[src/rtl/voting_pkg.sv]
// Shared types for the ballot front end: FSM states, one-hot candidate
// encoding, counter width and small candidate-vector helpers.
package voting_pkg;

  typedef enum logic [1:0] {
    IDLE    = 2'd0,
    ARMED   = 2'd1,
    CAST    = 2'd2,
    RELEASE = 2'd3
  } ballot_state_t;

  typedef logic [2:0] candidate_t;

  localparam candidate_t CAND_NONE = 3'b000;
  localparam candidate_t CAND_A    = 3'b001;
  localparam candidate_t CAND_B    = 3'b010;
  localparam candidate_t CAND_C    = 3'b100;

  localparam int BALLOT_CNT_W = 8;

  // True when exactly one candidate button is down.
  function automatic logic is_one_hot(input candidate_t c);
    logic r;
    case (c)
      CAND_A, CAND_B, CAND_C: r = 1'b1;
      default:                r = 1'b0;
    endcase
    return r;
  endfunction

  // True when two or more candidate buttons are down.
  function automatic logic is_multi_hot(input candidate_t c);
    return (c != CAND_NONE) && !is_one_hot(c);
  endfunction

endpackage

[src/rtl/btn_debouncer.sv]
// One raw button: 2-flop synchronizer followed by a counting debouncer that
// accepts a level change only after DEBOUNCE_CYCLES consecutive differing cycles.
module btn_debouncer #(
  parameter int DEBOUNCE_CYCLES = 4
) (
  input  logic clk,
  input  logic reset,
  input  logic btn_i,
  output logic level_o
);

  localparam int CNT_W = $clog2(DEBOUNCE_CYCLES + 1);
  localparam logic [CNT_W-1:0] CNT_LAST = CNT_W'(DEBOUNCE_CYCLES - 1);
  localparam logic [CNT_W-1:0] CNT_ONE  = CNT_W'(1);

  logic [1:0]       sync_q;
  logic             level_q, level_d;
  logic [CNT_W-1:0] cnt_q, cnt_d;
  logic             sync_s;

  assign sync_s = sync_q[1];

  // NOTE: every variable gets a default at the top of an always_comb block,
  // so no path leaves it unassigned and no latch is inferred.
  always_comb begin
    level_d = level_q;
    cnt_d   = '0;
    if (sync_s != level_q) begin
      if (cnt_q == CNT_LAST) begin
        level_d = sync_s;
      end else begin
        cnt_d = cnt_q + CNT_ONE;
      end
    end
  end

  // NOTE: state registers use non-blocking assignments so every flop samples
  // the pre-edge values, independent of statement order.
  always_ff @(posedge clk) begin
    if (!reset) begin
      sync_q  <= 2'b00;
      level_q <= 1'b0;
      cnt_q   <= '0;
    end else begin
      // btn_i is asynchronous; only sync_q[1] is ever consumed downstream.
      sync_q  <= {sync_q[0], btn_i};
      level_q <= level_d;
      cnt_q   <= cnt_d;
    end
  end

  assign level_o = level_q;

endmodule

[src/rtl/ballot_unit.sv]
// Voter-side ballot front end: debounced keypad, officer arm, one clean
// one-hot vote pulse per armed ballot. Build option: BALLOT_COUNT_EN enables
// the ballots_cast counter; otherwise ballots_cast is tied to zero.
module ballot_unit
  import voting_pkg::*;
#(
  parameter int DEBOUNCE_CYCLES = 4
) (
  input  logic                    clk,
  input  logic                    reset,
  input  logic                    arm,
  input  logic                    btn_A,
  input  logic                    btn_B,
  input  logic                    btn_C,
  output logic                    vote_A,
  output logic                    vote_B,
  output logic                    vote_C,
  output logic                    ready,
  output logic                    error_multi,
  output logic [BALLOT_CNT_W-1:0] ballots_cast
);

  candidate_t    pressed;
  ballot_state_t state_q, state_d;
  candidate_t    vote_q, vote_d;

  btn_debouncer #(.DEBOUNCE_CYCLES(DEBOUNCE_CYCLES)) u_deb_a (
    .clk     (clk),
    .reset   (reset),
    .btn_i   (btn_A),
    .level_o (pressed[0])
  );

  btn_debouncer #(.DEBOUNCE_CYCLES(DEBOUNCE_CYCLES)) u_deb_b (
    .clk     (clk),
    .reset   (reset),
    .btn_i   (btn_B),
    .level_o (pressed[1])
  );

  btn_debouncer #(.DEBOUNCE_CYCLES(DEBOUNCE_CYCLES)) u_deb_c (
    .clk     (clk),
    .reset   (reset),
    .btn_i   (btn_C),
    .level_o (pressed[2])
  );

  // vote_q doubles as the latched candidate: it is loaded on entry to CAST
  // and cleared on every other cycle, so the strobe is exactly one cycle wide.
  always_comb begin
    state_d = state_q;
    vote_d  = CAND_NONE;
    case (state_q)
      IDLE: begin
        if (arm) state_d = ARMED;
      end
      ARMED: begin
        if (is_one_hot(pressed)) begin
          vote_d  = pressed;
          state_d = CAST;
        end
      end
      CAST: begin
        state_d = RELEASE;
      end
      RELEASE: begin
        if (pressed == CAND_NONE) state_d = IDLE;
      end
      default: begin
        state_d = IDLE;
      end
    endcase
  end

  always_ff @(posedge clk) begin
    if (!reset) begin
      state_q <= IDLE;
      vote_q  <= CAND_NONE;
    end else begin
      state_q <= state_d;
      vote_q  <= vote_d;
    end
  end

  assign vote_A      = vote_q[0];
  assign vote_B      = vote_q[1];
  assign vote_C      = vote_q[2];
  assign ready       = (state_q == ARMED);
  assign error_multi = (state_q == ARMED) && is_multi_hot(pressed);

`ifdef BALLOT_COUNT_EN
  logic [BALLOT_CNT_W-1:0] cnt_q, cnt_d;

  // Counts the CAST cycle itself; wraps 255 -> 0 by natural overflow.
  always_comb begin
    cnt_d = cnt_q;
    if (state_q == CAST) cnt_d = cnt_q + BALLOT_CNT_W'(1);
  end

  always_ff @(posedge clk) begin
    if (!reset) begin
      cnt_q <= '0;
    end else begin
      cnt_q <= cnt_d;
    end
  end

  assign ballots_cast = cnt_q;
`else
  assign ballots_cast = '0;
`endif

endmodule

[config.mk]
export PLATFORM = asap7
export DESIGN_NAME = ballot_unit
export DESIGN_NICKNAME = d
export VERILOG_FILES = /design/src/rtl/voting_pkg.sv /design/src/rtl/btn_debouncer.sv /design/src/rtl/ballot_unit.sv
export SDC_FILE = /design/constraint.sdc
export NUM_CORES = 1
export LEC_CHECK = 0
export ABC_AREA = 1
export BUFFER_PORTS_ARGS = -buffer_cell BUFx2_ASAP7_75t_R
export CORE_ASPECT_RATIO = 0.7
export CORE_MARGIN = 1
export CORE_UTILIZATION = 40
export CORNER = BC
export CTS_CLUSTER_SIZE = 30
export DETAILED_ROUTE_END_ITERATION = 10
export MAX_ROUTING_LAYER = M5
export PLACE_DENSITY = 0.75
export SLEW_MARGIN = 20
export SYNTH_ARGS = -nofsm -noshare
export SYNTH_HDL_FRONTEND = slang
export SYNTH_SLANG_ARGS = --single-unit
[constraint.sdc]
# times in ps, capacitances in fF
create_clock -name clk -period 130 [get_ports clk]
set_input_delay 13 -clock clk [delete_from_list [all_inputs] [get_ports clk]]
set_output_delay 13 -clock clk [all_outputs]
set_load 2 [all_outputs]
# Yosys cells after proc, flatten, opt, wreduce, memory -nomap -nowiden
# Cells that the tools add are included.
# W data, S select, Z words.
# word_totals
output_inout_bits	13
in_bits	6
register_bits	23
elab_cells	54
# op_classes
n_bitwise	4
n_eq_ne	15
n_mux	6
reduce_logical	15
addsub	3
# ops
cell	n
$eq A3 B2 Y1 const B	4
$reduce_or A3 Y1	4
$add A3 B1 Y3 const B	3
$pmux W2 S4	1
$mux W2	3
$reduce_and A2 Y1	3
$reduce_and A3 Y1	2
$eq A2 B2 Y1 const B	2
$ne A2 B2 Y1 const B	2
$not A1 Y1	4
$eq A3 B1 Y1 const B	1
$eq A3 B3 Y1 const B	1
$logic_not A3 Y1	1
$ne A1 B1 Y1	3
$reduce_bool A3 Y1	1
$eq A2 B1 Y1 const B	1
$logic_and A1 B1 Y1	2
$logic_not A2 Y1	1
$mux W1	2
$ne A2 B1 Y1 const B	1
$logic_not A1 Y1	1

# Longest topological paths before layout
# Gate-level depths: netlist of the first run.
# logic_depth
depth_word	6
depth_mapped	6
depth_no_buf	6

# Modules after synthesis
# A second synthesis of the first run with hierarchy kept.
# unflattened
cells_unflattened	119
hier_area_um2	15.703
# modules_own_cells
module	seq_area_each_um2	instances	cells_per_inst	area_per_inst_um2
btn_debouncer	1.750	3	23	3.383
ballot_unit	1.458	1	50	5.555

# Least setup slack after synthesis of the first run
# No wires, ideal clock.
# synth_timing
kind	register to register
start	register state_q[0]
end	register state_q[0]
period_less_slack_ps	133.0
required_time_ps	114.6
arrival_ps	117.6
path_stages_with_launch	7
slack_ps	-3.0
setup_ps	15.4
path_buffers	0
cell_sequence	DFFHQNx1 > INVx2 > NAND2x1 > AOI21x1 > NAND2x1 > NAND2x1 > AOI21x1
# synth_between
elab_chain_len	3
elab_cells_between_ends	9
cone_classes	eq/ne: 6; mux: 1; reduce/logical: 2
# synth_rtl
item	line	source
start: declaration	ballot_unit.sv:24	ballot_state_t state_q, state_d;
start signal: assignment	ballot_unit.sv:80	state_q <= state_d;
$eq A2 B2 Y1, or another cell as far along	ballot_unit.sv:53	case (state_q)
$ne A2 B2 Y1 (no line) or $ne A2 B1 Y1 (tied branches)	-	
$reduce_and A3 Y1 (no line)	-	
# Parallel ways exist; a longest one is shown, timed or not.
# A chain may end at the register's enable or synchronous reset.

# Final worst setup path of the first run
# layout_timing
start	register state_q[0]
end	output port error_multi
# layout_between
elab_chain_len	2
# layout_rtl
item	line	source
$eq A2 B1 Y1	ballot_unit.sv:89	assign error_multi = (state_q == ARMED) && is_multi_hot(pressed);
$logic_and A1 B1 Y1	ballot_unit.sv:89	
end: declaration	ballot_unit.sv:19	output logic error_multi,
# No other way between the ends.

==> results of run 1 <==
==> final cells by class <==
| class | count | area share |
|---|---|---|
| flip-flops and latches | 23 | 0.392 |
| clock buffers | 4 | 0.0170 |
| multi-input cells | 54 | 0.314 |
| repair buffers | 31 | 0.149 |
| inverters | 16 | 0.0502 |
| tie cells | 8 | 0.0204 |
| well taps | 34 | 0.0578 |
==> worst paths after layout <==
path	end	cells after the start	slack (ps)	from
min	state_q[1]	4	8	reset
max reg2reg	u_deb_b.cnt_q[2]	5	-5	u_deb_b.level_o
max	error_multi	4	-11	state_q[0]
min reg2reg	u_deb_b.sync_q[1]	1	34	u_deb_b.sync_q[0]
==> per-stage QoR <==
stage	setup slack, ps	std cells	utilization	total power [mW]	hold slack, ps
3_5_place_dp	-1.74	152	0.485	0.326	26.9
5_1_grt	-15.9	170	0.532	0.453	7.18
4_1_cts	-11.3	168	0.527	0.444	7.34
6_report	-10.9	170	0.532	0.441	8.00
2_1_floorplan	0.203	111	-	0.322	15.2
3_3_place_gp	0.279	152	0.485	0.325	26.8
==> tightest hold or removal path, delay by kind of cell <==
| kind | cells | cell delay (ps) |
|---|---|---|
| buf+inv | 3 | 38 |
| compound gates | 1 | 6 |
==> registers in the layout, summed over array words and instances (netlist names) <==
| signal | cells |
|---|---|
| u_deb_b.level_o | 1 |
| u_deb_b.cnt_q | 3 |
| u_deb_a.sync_q | 2 |
| state_q | 2 |
| u_deb_c.cnt_q | 3 |
| vote_q | 3 |
| u_deb_c.level_o | 1 |
| u_deb_a.level_o | 1 |
| u_deb_b.sync_q | 2 |
| u_deb_c.sync_q | 2 |
| u_deb_a.cnt_q | 3 |
==> layer usage <==
layer	vias to the layer above	GRT usage	share of wire	wire length [µm]
M1	369	-	-	-
M2	469	0.0860	0.40	83
M3	35	0.0923	0.48	101
M4	9	0.0216	0.090	19
M5	0	0.0157	0.024	5
M6	0	-	0	0
M7	-	-	0	0
==> kinds of logic after synthesis <==
group / Yosys count
xor gates and xnor gates: 2
adders and majority gates: 1
and+or+nand+nor: 34
other: 1
AOI/OAI and AO/OA: 17
DFF: 23
buffers and inverters: 26
==> layout by cell type, fill, tap and decap left out <==
cell,Yosys,layout
INVx1,14,14
BUFx3,0,15
AND4x2,3,3
NAND2x1,6,5
OAI21x1,2,2
BUFx2,8,19
DFFHQNx2,0,1
DFFHQNx1,23,22
AND2x2,7,7
AND3x1,4,4
OA21x2,3,3
AO21x1,4,4
AO21x2,1,1
XOR2x2,2,2
MAJx2,1,1
NAND2x2,0,1
AOI21x1,7,7
NOR2x1,13,13
OR3x1,1,1
INVx11,1,1
INVx2,1,1
TIELOx1,1,8
BUFx6f,1,1
==> timing repair <==
| action | 4_1_cts | 5_1_grt |
|---|---|---|
| setup endpoints to repair | 3 | 13 |
| setup buffers | 5 | 2 |
| gates resized for setup | 5 | 0 |
| pin swaps | 3 | 5 |
| hold buffers | 7 | 0 |
| hold endpoints to repair | 7 | 0 |
| gates cloned | 0 | 0 |
==> power by group through the flow <==
stage	clock network [mW]	logic [mW]	registers, mW
after floorplan	0	0.0383	0.284
after global placement	0	0.0411	0.284
after detailed placement	0	0.0418	0.284
after CTS	0.122	0.0486	0.273
after global routing	0.128	0.0513	0.274
final	0.119	0.0490	0.273
==> flow_metrics.py, run 1 <==
metrics = {
    "worst_setup_path": {
        "crit_chain": "INVx2 -> NAND2x2 -> NOR2x1 -> BUFx3",
        "critPathArrivalTime_ps": 128,
        "crit_family": "flip-flops",
        "worst-path-max-fanout": 3,
        "crit_slowest_cell": "DFFHQNx1",
        "end_kind": "primary output",
        "cp.buffers_inverters": 2,
        "worstSetupPathType": "reg2out",
        "worstPathRequired_ps": 117,
        "critical_path.max_stage_delay_ps": 46,
        "startpoint_type": "register",
    },
    "clock_tree": {
        "cts_buffers": 3,
        "clkTransAtPathRegs_ps": 27,
        "clk_latency_ps": 35,
        "cts_root_buffer": "BUFx2",
        "clock-sinks": 23,
        "cts_tree": "built",
        "htree_levels": 1,
        "cts.path.max_buffers": 2,
    },
    "die": {
        "rows": 17,
        "ios": 19,
        "die_w_um": 9.05,
        "dieArea_um2": 62.8,
        "start_util": 0.432,
        "core_um2": 32.2,
        "dieHeight_um": 6.94,
    },
    "flow_run": {
        "maxCapViolations": 0,
    },
    "finish": {
        "seqCellArea_um2": 6.72,
        "fin_nets": 143,
        "nFillCells": 171,
        "drive_above_1_share": 0.412,
        "multiInputGateArea_um2": 5.38,
        "final_area_um2": 17.1,
        "area_growth_pct": 23.1,
        "diodes": 0,
    },
    "min_path": {
        "hold_class": "in2reg",
    },
    "synthesis": {
        "synth_top_area_cell": "DFFHQNx1",
        "synth_comb_area_leader": "simple AND/OR/NAND/NOR gates",
        "synth_fa_ha_area_frac": 0.00942,
        "ys_seq_elements": 23,
        "synth_warnings": 1,
        "synthXorXnorAreaFrac": 0.0230,
        "synthDistinctLibCells": 21,
        "synth_compound_area_frac": 0.130,
        "synth-simple-area-share": 0.220,
        "ys_top_cells_by_count": "DFFHQNx1, INVx1, NOR2x1",
        "yosysTopAreaCellShare": 0.482,
        "syn_inst": 104,
        "seq_area_frac_synth": 0.482,
        "syn_avg_cell_area_um2": 0.134,
        "synthArstFlopShare": 0,
        "synth_area_leaders": "DFFHQNx1, NOR2x1, AOI21x1, AND2x2, INVx1",
        "ys.flop_type": "DFFHQNx1",
        "synth_most_common_cell": "DFFHQNx1",
        "syn-cell-area_um2": 13.9,
    },
    "timing": {
        "fin_setup_tns_ps": -34.1,
        "maxSlewHeadroom": 0.899,
        "fmax_mhz": 7100,
        "setup_ws_ps": -10.9,
        "hold_viol_final": 0,
        "min_period_ps": 141,
        "rsz0062_at_grt": "true",
        "maxSlewViolCount": 0,
        "finalCritPeriodShare": 1.08,
        "setup_violations": 7,
        "tightest_slew_ps": 32.2,
        "final.setup_skew_ps": 3.12,
    },
    "power_and_ir_drop": {
        "p_int_mw": 0.334,
        "swShare": 0.243,
        "clock_power_share": 0.270,
        "p_leak_nw": 11.1,
        "p_comb_frac": 0.111,
        "powerDensity_nw_per_um2": 25700,
        "p_sw_mw": 0.107,
        "vdd_drop_max_mv": 5.37,
        "power_frac_seq": 0.619,
    },
    "route": {
        "vias": 882,
        "drcViolationCount": 0,
        "routed_via_density": 5.19,
        "route.final.wire_length_um": 210,
        "drt_iter0_markers": 6,
        "wl_per_cell_um": 1.24,
        "detail-route-antenna-nets": 0,
        "drt-pass1-iter-count": 2,
    },
    "status": {
        "status": "finished, violations left",
        "violations": "setup timing",
    },
    "place": {
        "place_area_um2": 15.6,
        "hpwl_um": 150,
        "gp_congestion": 0.568,
        "io_buffer_count": 10,
    },
    "grt": {
        "gr-total-overflow": 0,
        "grt_max_degree": 13,
        "grtUsageTotal": 0.0576,
        "grt_pass1_wl_um": 355,
        "grt_pass1_vias": 890,
    },
}
No activity file was read; power rests on OpenSTA's default activity.
==> inputs of run 2 (changes only) <==
--- a/config.mk
+++ b/config.mk
@@ -14,7 +14,7 @@
 export CTS_CLUSTER_SIZE = 30
 export DETAILED_ROUTE_END_ITERATION = 10
 export MAX_ROUTING_LAYER = M5
-export PLACE_DENSITY = 0.75
+export PLACE_DENSITY = 0.73
 export SLEW_MARGIN = 20
 export SYNTH_ARGS = -nofsm -noshare
 export SYNTH_HDL_FRONTEND = slang
==> constraint.sdc (replaced) <==
# times in ps, capacitances in fF
create_clock -name clk -period 140 [get_ports clk]
set_input_delay 14 -clock clk [delete_from_list [all_inputs] [get_ports clk]]
set_output_delay 14 -clock clk [all_outputs]
set_load 2 [all_outputs]
==> flow_metrics.py, run 2 (synthesis gave the netlist of run 1 again) <==
metrics = {
    "clock_tree": {
        "cts_buffers": 3,
        "clk_latency_ps": 37,
        "clkTransAtPathRegs_ps": 31,
        "cts_root_buffer": "BUFx2",
        "cts_tree": "built",
        "clock-sinks": 23,
        "htree_levels": 1,
        "cts.path.max_buffers": 2,
    },
    "timing": {
        "final.setup_skew_ps": 3.67,
        "fmax_mhz": 6830,
        "maxSlewViolCount": 0,
        "min_period_ps": 146,
        "hold_viol_final": 0,
        "setup_violations": 1,
        "rsz0062_at_grt": "true",
        "finalCritPeriodShare": 1.05,
        "tightest_slew_ps": 33.8,
        "setup_ws_ps": -6.47,
        "maxSlewHeadroom": 0.894,
    },
    "place": {
        "place_area_um2": 15.2,
        "gp_congestion": 0.547,
        "io_buffer_count": 10,
        "hpwl_um": 145,
    },
    "flow_run": {
        "maxCapViolations": 0,
    },
    "die": {
        "ios": 19,
        "dieHeight_um": 6.94,
        "rows": 17,
        "core_um2": 32.2,
        "start_util": 0.432,
        "die_w_um": 9.05,
        "dieArea_um2": 62.8,
    },
    "finish": {
        "fin_nets": 138,
        "final_area_um2": 17.0,
        "final_common_cell": "DFFHQNx1",
        "drive_above_1_share": 0.405,
        "diodes": 0,
        "most-common-layout-cells": "DFFHQNx1, BUFx2, INVx1",
        "nFillCells": 164,
        "finalCoreUtilization": 0.529,
        "area_growth_pct": 22.4,
    },
    "min_path": {
        "hold_path_depth": 4,
        "hold_class": "in2reg",
    },
    "route": {
        "detail-route-antenna-nets": 0,
        "drcViolationCount": 0,
        "drt-pass1-iter-count": 2,
        "wl_per_cell_um": 1.17,
        "vias": 849,
        "route.final.wire_length_um": 193,
        "routed_via_density": 5.15,
        "drt_iter0_markers": 14,
    },
    "worst_setup_path": {
        "end_kind": "primary output",
        "critPathArrivalTime_ps": 132,
        "startpoint_type": "register",
        "worst-path-max-fanout": 2,
        "worstPathRequired_ps": 126,
        "worstSetupPathType": "reg2out",
        "rr_worst_depth": 6,
    },
    "grt": {
        "grt_pass1_vias": 853,
        "gr-total-overflow": 0,
        "grt_pass1_wl_um": 336,
        "grt_max_degree": 15,
        "grtUsageTotal": 0.0555,
    },
    "power_and_ir_drop": {
        "power_frac_seq": 0.504,
        "p_comb_frac": 0.090,
        "vdd_drop_max_mv": 7.38,
        "swShare": 0.213,
        "p_int_mw": 0.397,
        "clock_power_share": 0.406,
        "p_sw_mw": 0.107,
        "p_leak_nw": 10.6,
        "powerDensity_nw_per_um2": 29600,
    },
    "status": {
        "status": "finished, violations left",
        "violations": "setup timing",
    },
}
run 2: changes by cell type in the layout (fill, tap and decap cells not counted):
cell	delta
BUFx2	-1
DFFHQNx2	+1
BUFx3	-4
DFFHQNx1	-1
AO21x2	+1
BUFx6f	-1
BUFx24	+1
AO21x1	-1
run 2: layout make-up:
type / count / area (µm²) / share of cell area
tie: 8 / 0.350 / 0.0205
timing repair buffer: 26 / 2.06 / 0.121
multi-input combinational: 54 / 5.39 / 0.317
tap: 34 / 0.991 / 0.0582
sequential: 23 / 6.74 / 0.395
clock buffer: 4 / 0.656 / 0.0385
inverter: 16 / 0.860 / 0.0505
run 2: worst paths after layout:
| path | to | from | slack (ps) |
|---|---|---|---|
| min reg2reg | u_deb_c.sync_q[1] | u_deb_c.sync_q[0] | 34 |
| max | error_multi | u_deb_b.level_o | -6 |
| max reg2reg | state_q[0] | u_deb_b.level_o | 3 |
| min | u_deb_b.sync_q[1] | reset | 8 |
run 2: per-layer routing:
layer,vias to the layer above,wire length (µm),track usage
M7,-,0,-
M6,0,0,-
M5,0,4,0.0143
M4,5,19,0.0189
M3,36,88,0.0822
M2,449,80,0.0933
M1,359,-,-
run 2: power groups by stage:
stage                     Sequential [mW]  Clock [mW]  Combinational [mW]
after global placement              0.263           0              0.0368
after detailed placement            0.263           0              0.0374
after global routing                0.254       0.214              0.0479
final                               0.254       0.205              0.0456
after CTS                           0.254       0.207              0.0442
after floorplan                     0.264           0              0.0349
run 2: timing repair:
action,4_1_cts,5_1_grt
hold buffers,7,0
hold endpoints to repair,7,0
setup buffers,5,1
resized for setup,5,1
cloned,0,0
setup endpoints to repair,2,3
pin swaps,2,2
run 2: critical path, cell delays in order, from the launching register on:
cell and delay [ps]:
DFFHQNx2 48, MAJx2 26, NOR2x1 8, BUFx3 14
run 2: per-stage QoR:
step	setup TNS [ps]	setup slack, ps	power (mW)	instances	hold WS, ps
after global routing	-16.3	-11.5	0.516	165	7.12
final	-6.47	-6.47	0.504	165	8.10
after CTS	-7.00	-7.00	0.505	164	7.57
after detailed placement	0	7.14	0.301	148	27.8
after global placement	0	9.20	0.300	148	27.7
after floorplan	0	6.98	0.299	111	16.2
==> inputs of run 3 (changes only) <==
--- a/config.mk
+++ b/config.mk
@@ -7,6 +7,8 @@
 export LEC_CHECK = 0
 export ABC_AREA = 1
 export BUFFER_PORTS_ARGS = -buffer_cell BUFx2_ASAP7_75t_R
+export CELL_PAD_IN_SITES_DETAIL_PLACEMENT = 0
+export CELL_PAD_IN_SITES_GLOBAL_PLACEMENT = 1
 export CORE_ASPECT_RATIO = 0.7
 export CORE_MARGIN = 1
 export CORE_UTILIZATION = 40
@@ -14,7 +16,7 @@
 export CTS_CLUSTER_SIZE = 30
 export DETAILED_ROUTE_END_ITERATION = 10
 export MAX_ROUTING_LAYER = M5
-export PLACE_DENSITY = 0.73
+export PLACE_DENSITY = 0.85
 export SLEW_MARGIN = 20
 export SYNTH_ARGS = -nofsm -noshare
 export SYNTH_HDL_FRONTEND = slang
==> constraint.sdc (replaced) <==
# times in ps, capacitances in fF
create_clock -name clk -period 140 [get_ports clk]
set_input_delay 14 -clock clk [delete_from_list [all_inputs] [get_ports clk]]
set_output_delay 14 -clock clk [all_outputs]
set_load 1 [all_outputs]
==> flow_metrics.py, run 3 (synthesis gave the netlist of run 1 again) <==
metrics = {
    "route": {
        "wl_per_cell_um": 1.17,
        "vias": 823,
        "drt_iter0_markers": 8,
        "detail-route-antenna-nets": 0,
        "drcViolationCount": 0,
        "route.final.wire_length_um": 192,
        "routed_via_density": 5.02,
        "drt-pass1-iter-count": 2,
    },
    "min_path": {
        "hold_class": "in2reg",
        "min-delay-start": "reset",
        "worstHoldEndpoint": "u_deb_c.sync_q[1]",
        "hold_path_depth": 4,
    },
    "timing": {
        "tightest_slew_ps": 32.8,
        "min_period_ps": 143,
        "hold_viol_final": 0,
        "maxSlewViolCount": 0,
        "final.setup_skew_ps": 2.46,
        "finalCritPeriodShare": 1.02,
        "setup_ws_ps": -2.87,
        "rsz0062_at_grt": "true",
        "setup_violations": 1,
        "maxSlewHeadroom": 0.898,
        "fmax_mhz": 7000,
    },
    "flow_run": {
        "maxCapViolations": 0,
    },
    "worst_setup_path": {
        "regToRegSetupSlack_ps": 5,
        "crit_slowest_cell": "DFFHQNx2",
        "worstPathRequired_ps": 126,
        "reg2reg_to": "u_deb_b.cnt_q[2]",
        "worst-path-max-fanout": 2,
        "startpoint_type": "register",
        "crit_family": "flip-flops",
        "critPathArrivalTime_ps": 129,
        "end_kind": "primary output",
        "worstSetupPathType": "reg2out",
        "rr_worst_depth": 5,
        "r2r-start": "u_deb_b.level_o",
        "critical_path.max_stage_delay_ps": 47,
        "crit_chain": "MAJx2 -> NOR2x1 -> BUFx3",
        "cp.buffers_inverters": 1,
    },
    "power_and_ir_drop": {
        "vdd_drop_max_mv": 6.60,
        "p_leak_nw": 10.0,
        "total_power_mw": 0.406,
        "powerDensity_nw_per_um2": 24500,
    },
    "grt": {
        "grt_pass1_vias": 834,
        "grtUsageTotal": 0.0538,
        "grt_max_degree": 13,
        "grt_pass1_wl_um": 326,
        "gr-total-overflow": 0,
    },
    "finish": {
        "fin_nets": 137,
        "drive_above_1_share": 0.392,
        "diodes": 0,
        "final_common_cell": "DFFHQNx1",
        "most-common-layout-cells": "DFFHQNx1, BUFx2, INVx1",
        "final_area_um2": 16.6,
        "area_growth_pct": 19.1,
    },
    "place": {
        "io_buffer_count": 10,
        "dp_slack_ps": 6.84,
        "place_area_um2": 15.2,
        "gp_congestion": 0.540,
        "hpwl_um": 139,
    },
    "clock_tree": {
        "clkTransAtPathRegs_ps": 26,
        "clock-sinks": 23,
        "cts_tree": "built",
        "cts_root_buffer": "BUFx2",
        "htree_levels": 1,
        "cts.path.max_buffers": 2,
        "cts_buffers": 3,
        "clk_latency_ps": 34,
    },
    "status": {
        "violations": "setup timing",
        "status": "finished, violations left",
    },
    "die": {
        "dieHeight_um": 6.94,
        "dieArea_um2": 62.8,
        "die_w_um": 9.05,
        "core_um2": 32.2,
        "ios": 19,
        "start_util": 0.432,
        "rows": 17,
    },
}
-- run 3: changes by cell type in the layout (fill, tap and decap cells not counted), sizes merged --
cell,change
BUF,-1
-- run 3: cell type report --
cell class,instances,area [µm²]
fill,170,15.6
timing repair buffer,25,1.97
clock buffer,4,0.292
tap,34,0.991
sequential,23,6.74
tie,8,0.350
inverter,16,0.860
multi-input combinational,54,5.38
-- run 3: worst register-to-register path: stages, from the launching register on --
cell and delay, ps:
DFFHQNx2 48, BUFx3 19, XOR2x2 24, NAND2x1 9, AO21x1 21, NOR2x1 9
-- run 3: metrics by stage --
stage / hold WS [ps] / instances / util / TNS [ps]
6_report: 10.2 / 164 / 0.514 / -2.87
3_5_place_dp: 27.8 / 148 / 0.472 / 0
5_1_grt: 9.44 / 164 / 0.514 / -9.22
4_1_cts: 9.21 / 163 / 0.511 / -2.19
2_1_floorplan: 16.2 / 111 / - / 0
3_3_place_gp: 27.8 / 148 / 0.472 / 0
-- run 3: timing repair --
action	CTS	global route
endpoints found under the setup margin	2	2
endpoints found under the hold margin	7	0
cloned	0	0
hold buffers	7	0
gates resized for setup	4	1
setup buffers	4	1
pin swaps	1	1
-- run 3: power by group --
part           switching [mW]  internal [mW]  total, mW
Sequential            0.00339          0.250      0.254
Combinational          0.0215         0.0210     0.0425
Clock                  0.0712         0.0384      0.110
-- run 3: worst max path at each step --
| stage | startpoint | to | slack [ps] | cells after the start |
|---|---|---|---|---|
| after floorplan | state_q[0] | state_q[0] | 7 | 6 |
| after global placement | u_deb_c.level_o | state_q[0] | 9 | 4 |
| after detailed placement | u_deb_c.level_o | state_q[0] | 7 | 4 |
| after CTS | u_deb_c.level_o | error_multi | -2 | 3 |
| after global routing | u_deb_c.level_o | error_multi | -8 | 3 |
| final | u_deb_c.level_o | error_multi | -3 | 3 |
-- run 3: routing by layer --
| metal | wire (µm) | global-route usage | vias up |
|---|---|---|---|
| M1 | - | - | 357 |
| M2 | 82 | 0.0892 | 428 |
| M3 | 86 | 0.0761 | 34 |
| M4 | 18 | 0.0256 | 4 |
| M5 | 4 | 0.0130 | 0 |
| M6 | 0 | - | 0 |
| M7 | 0 | - | - |
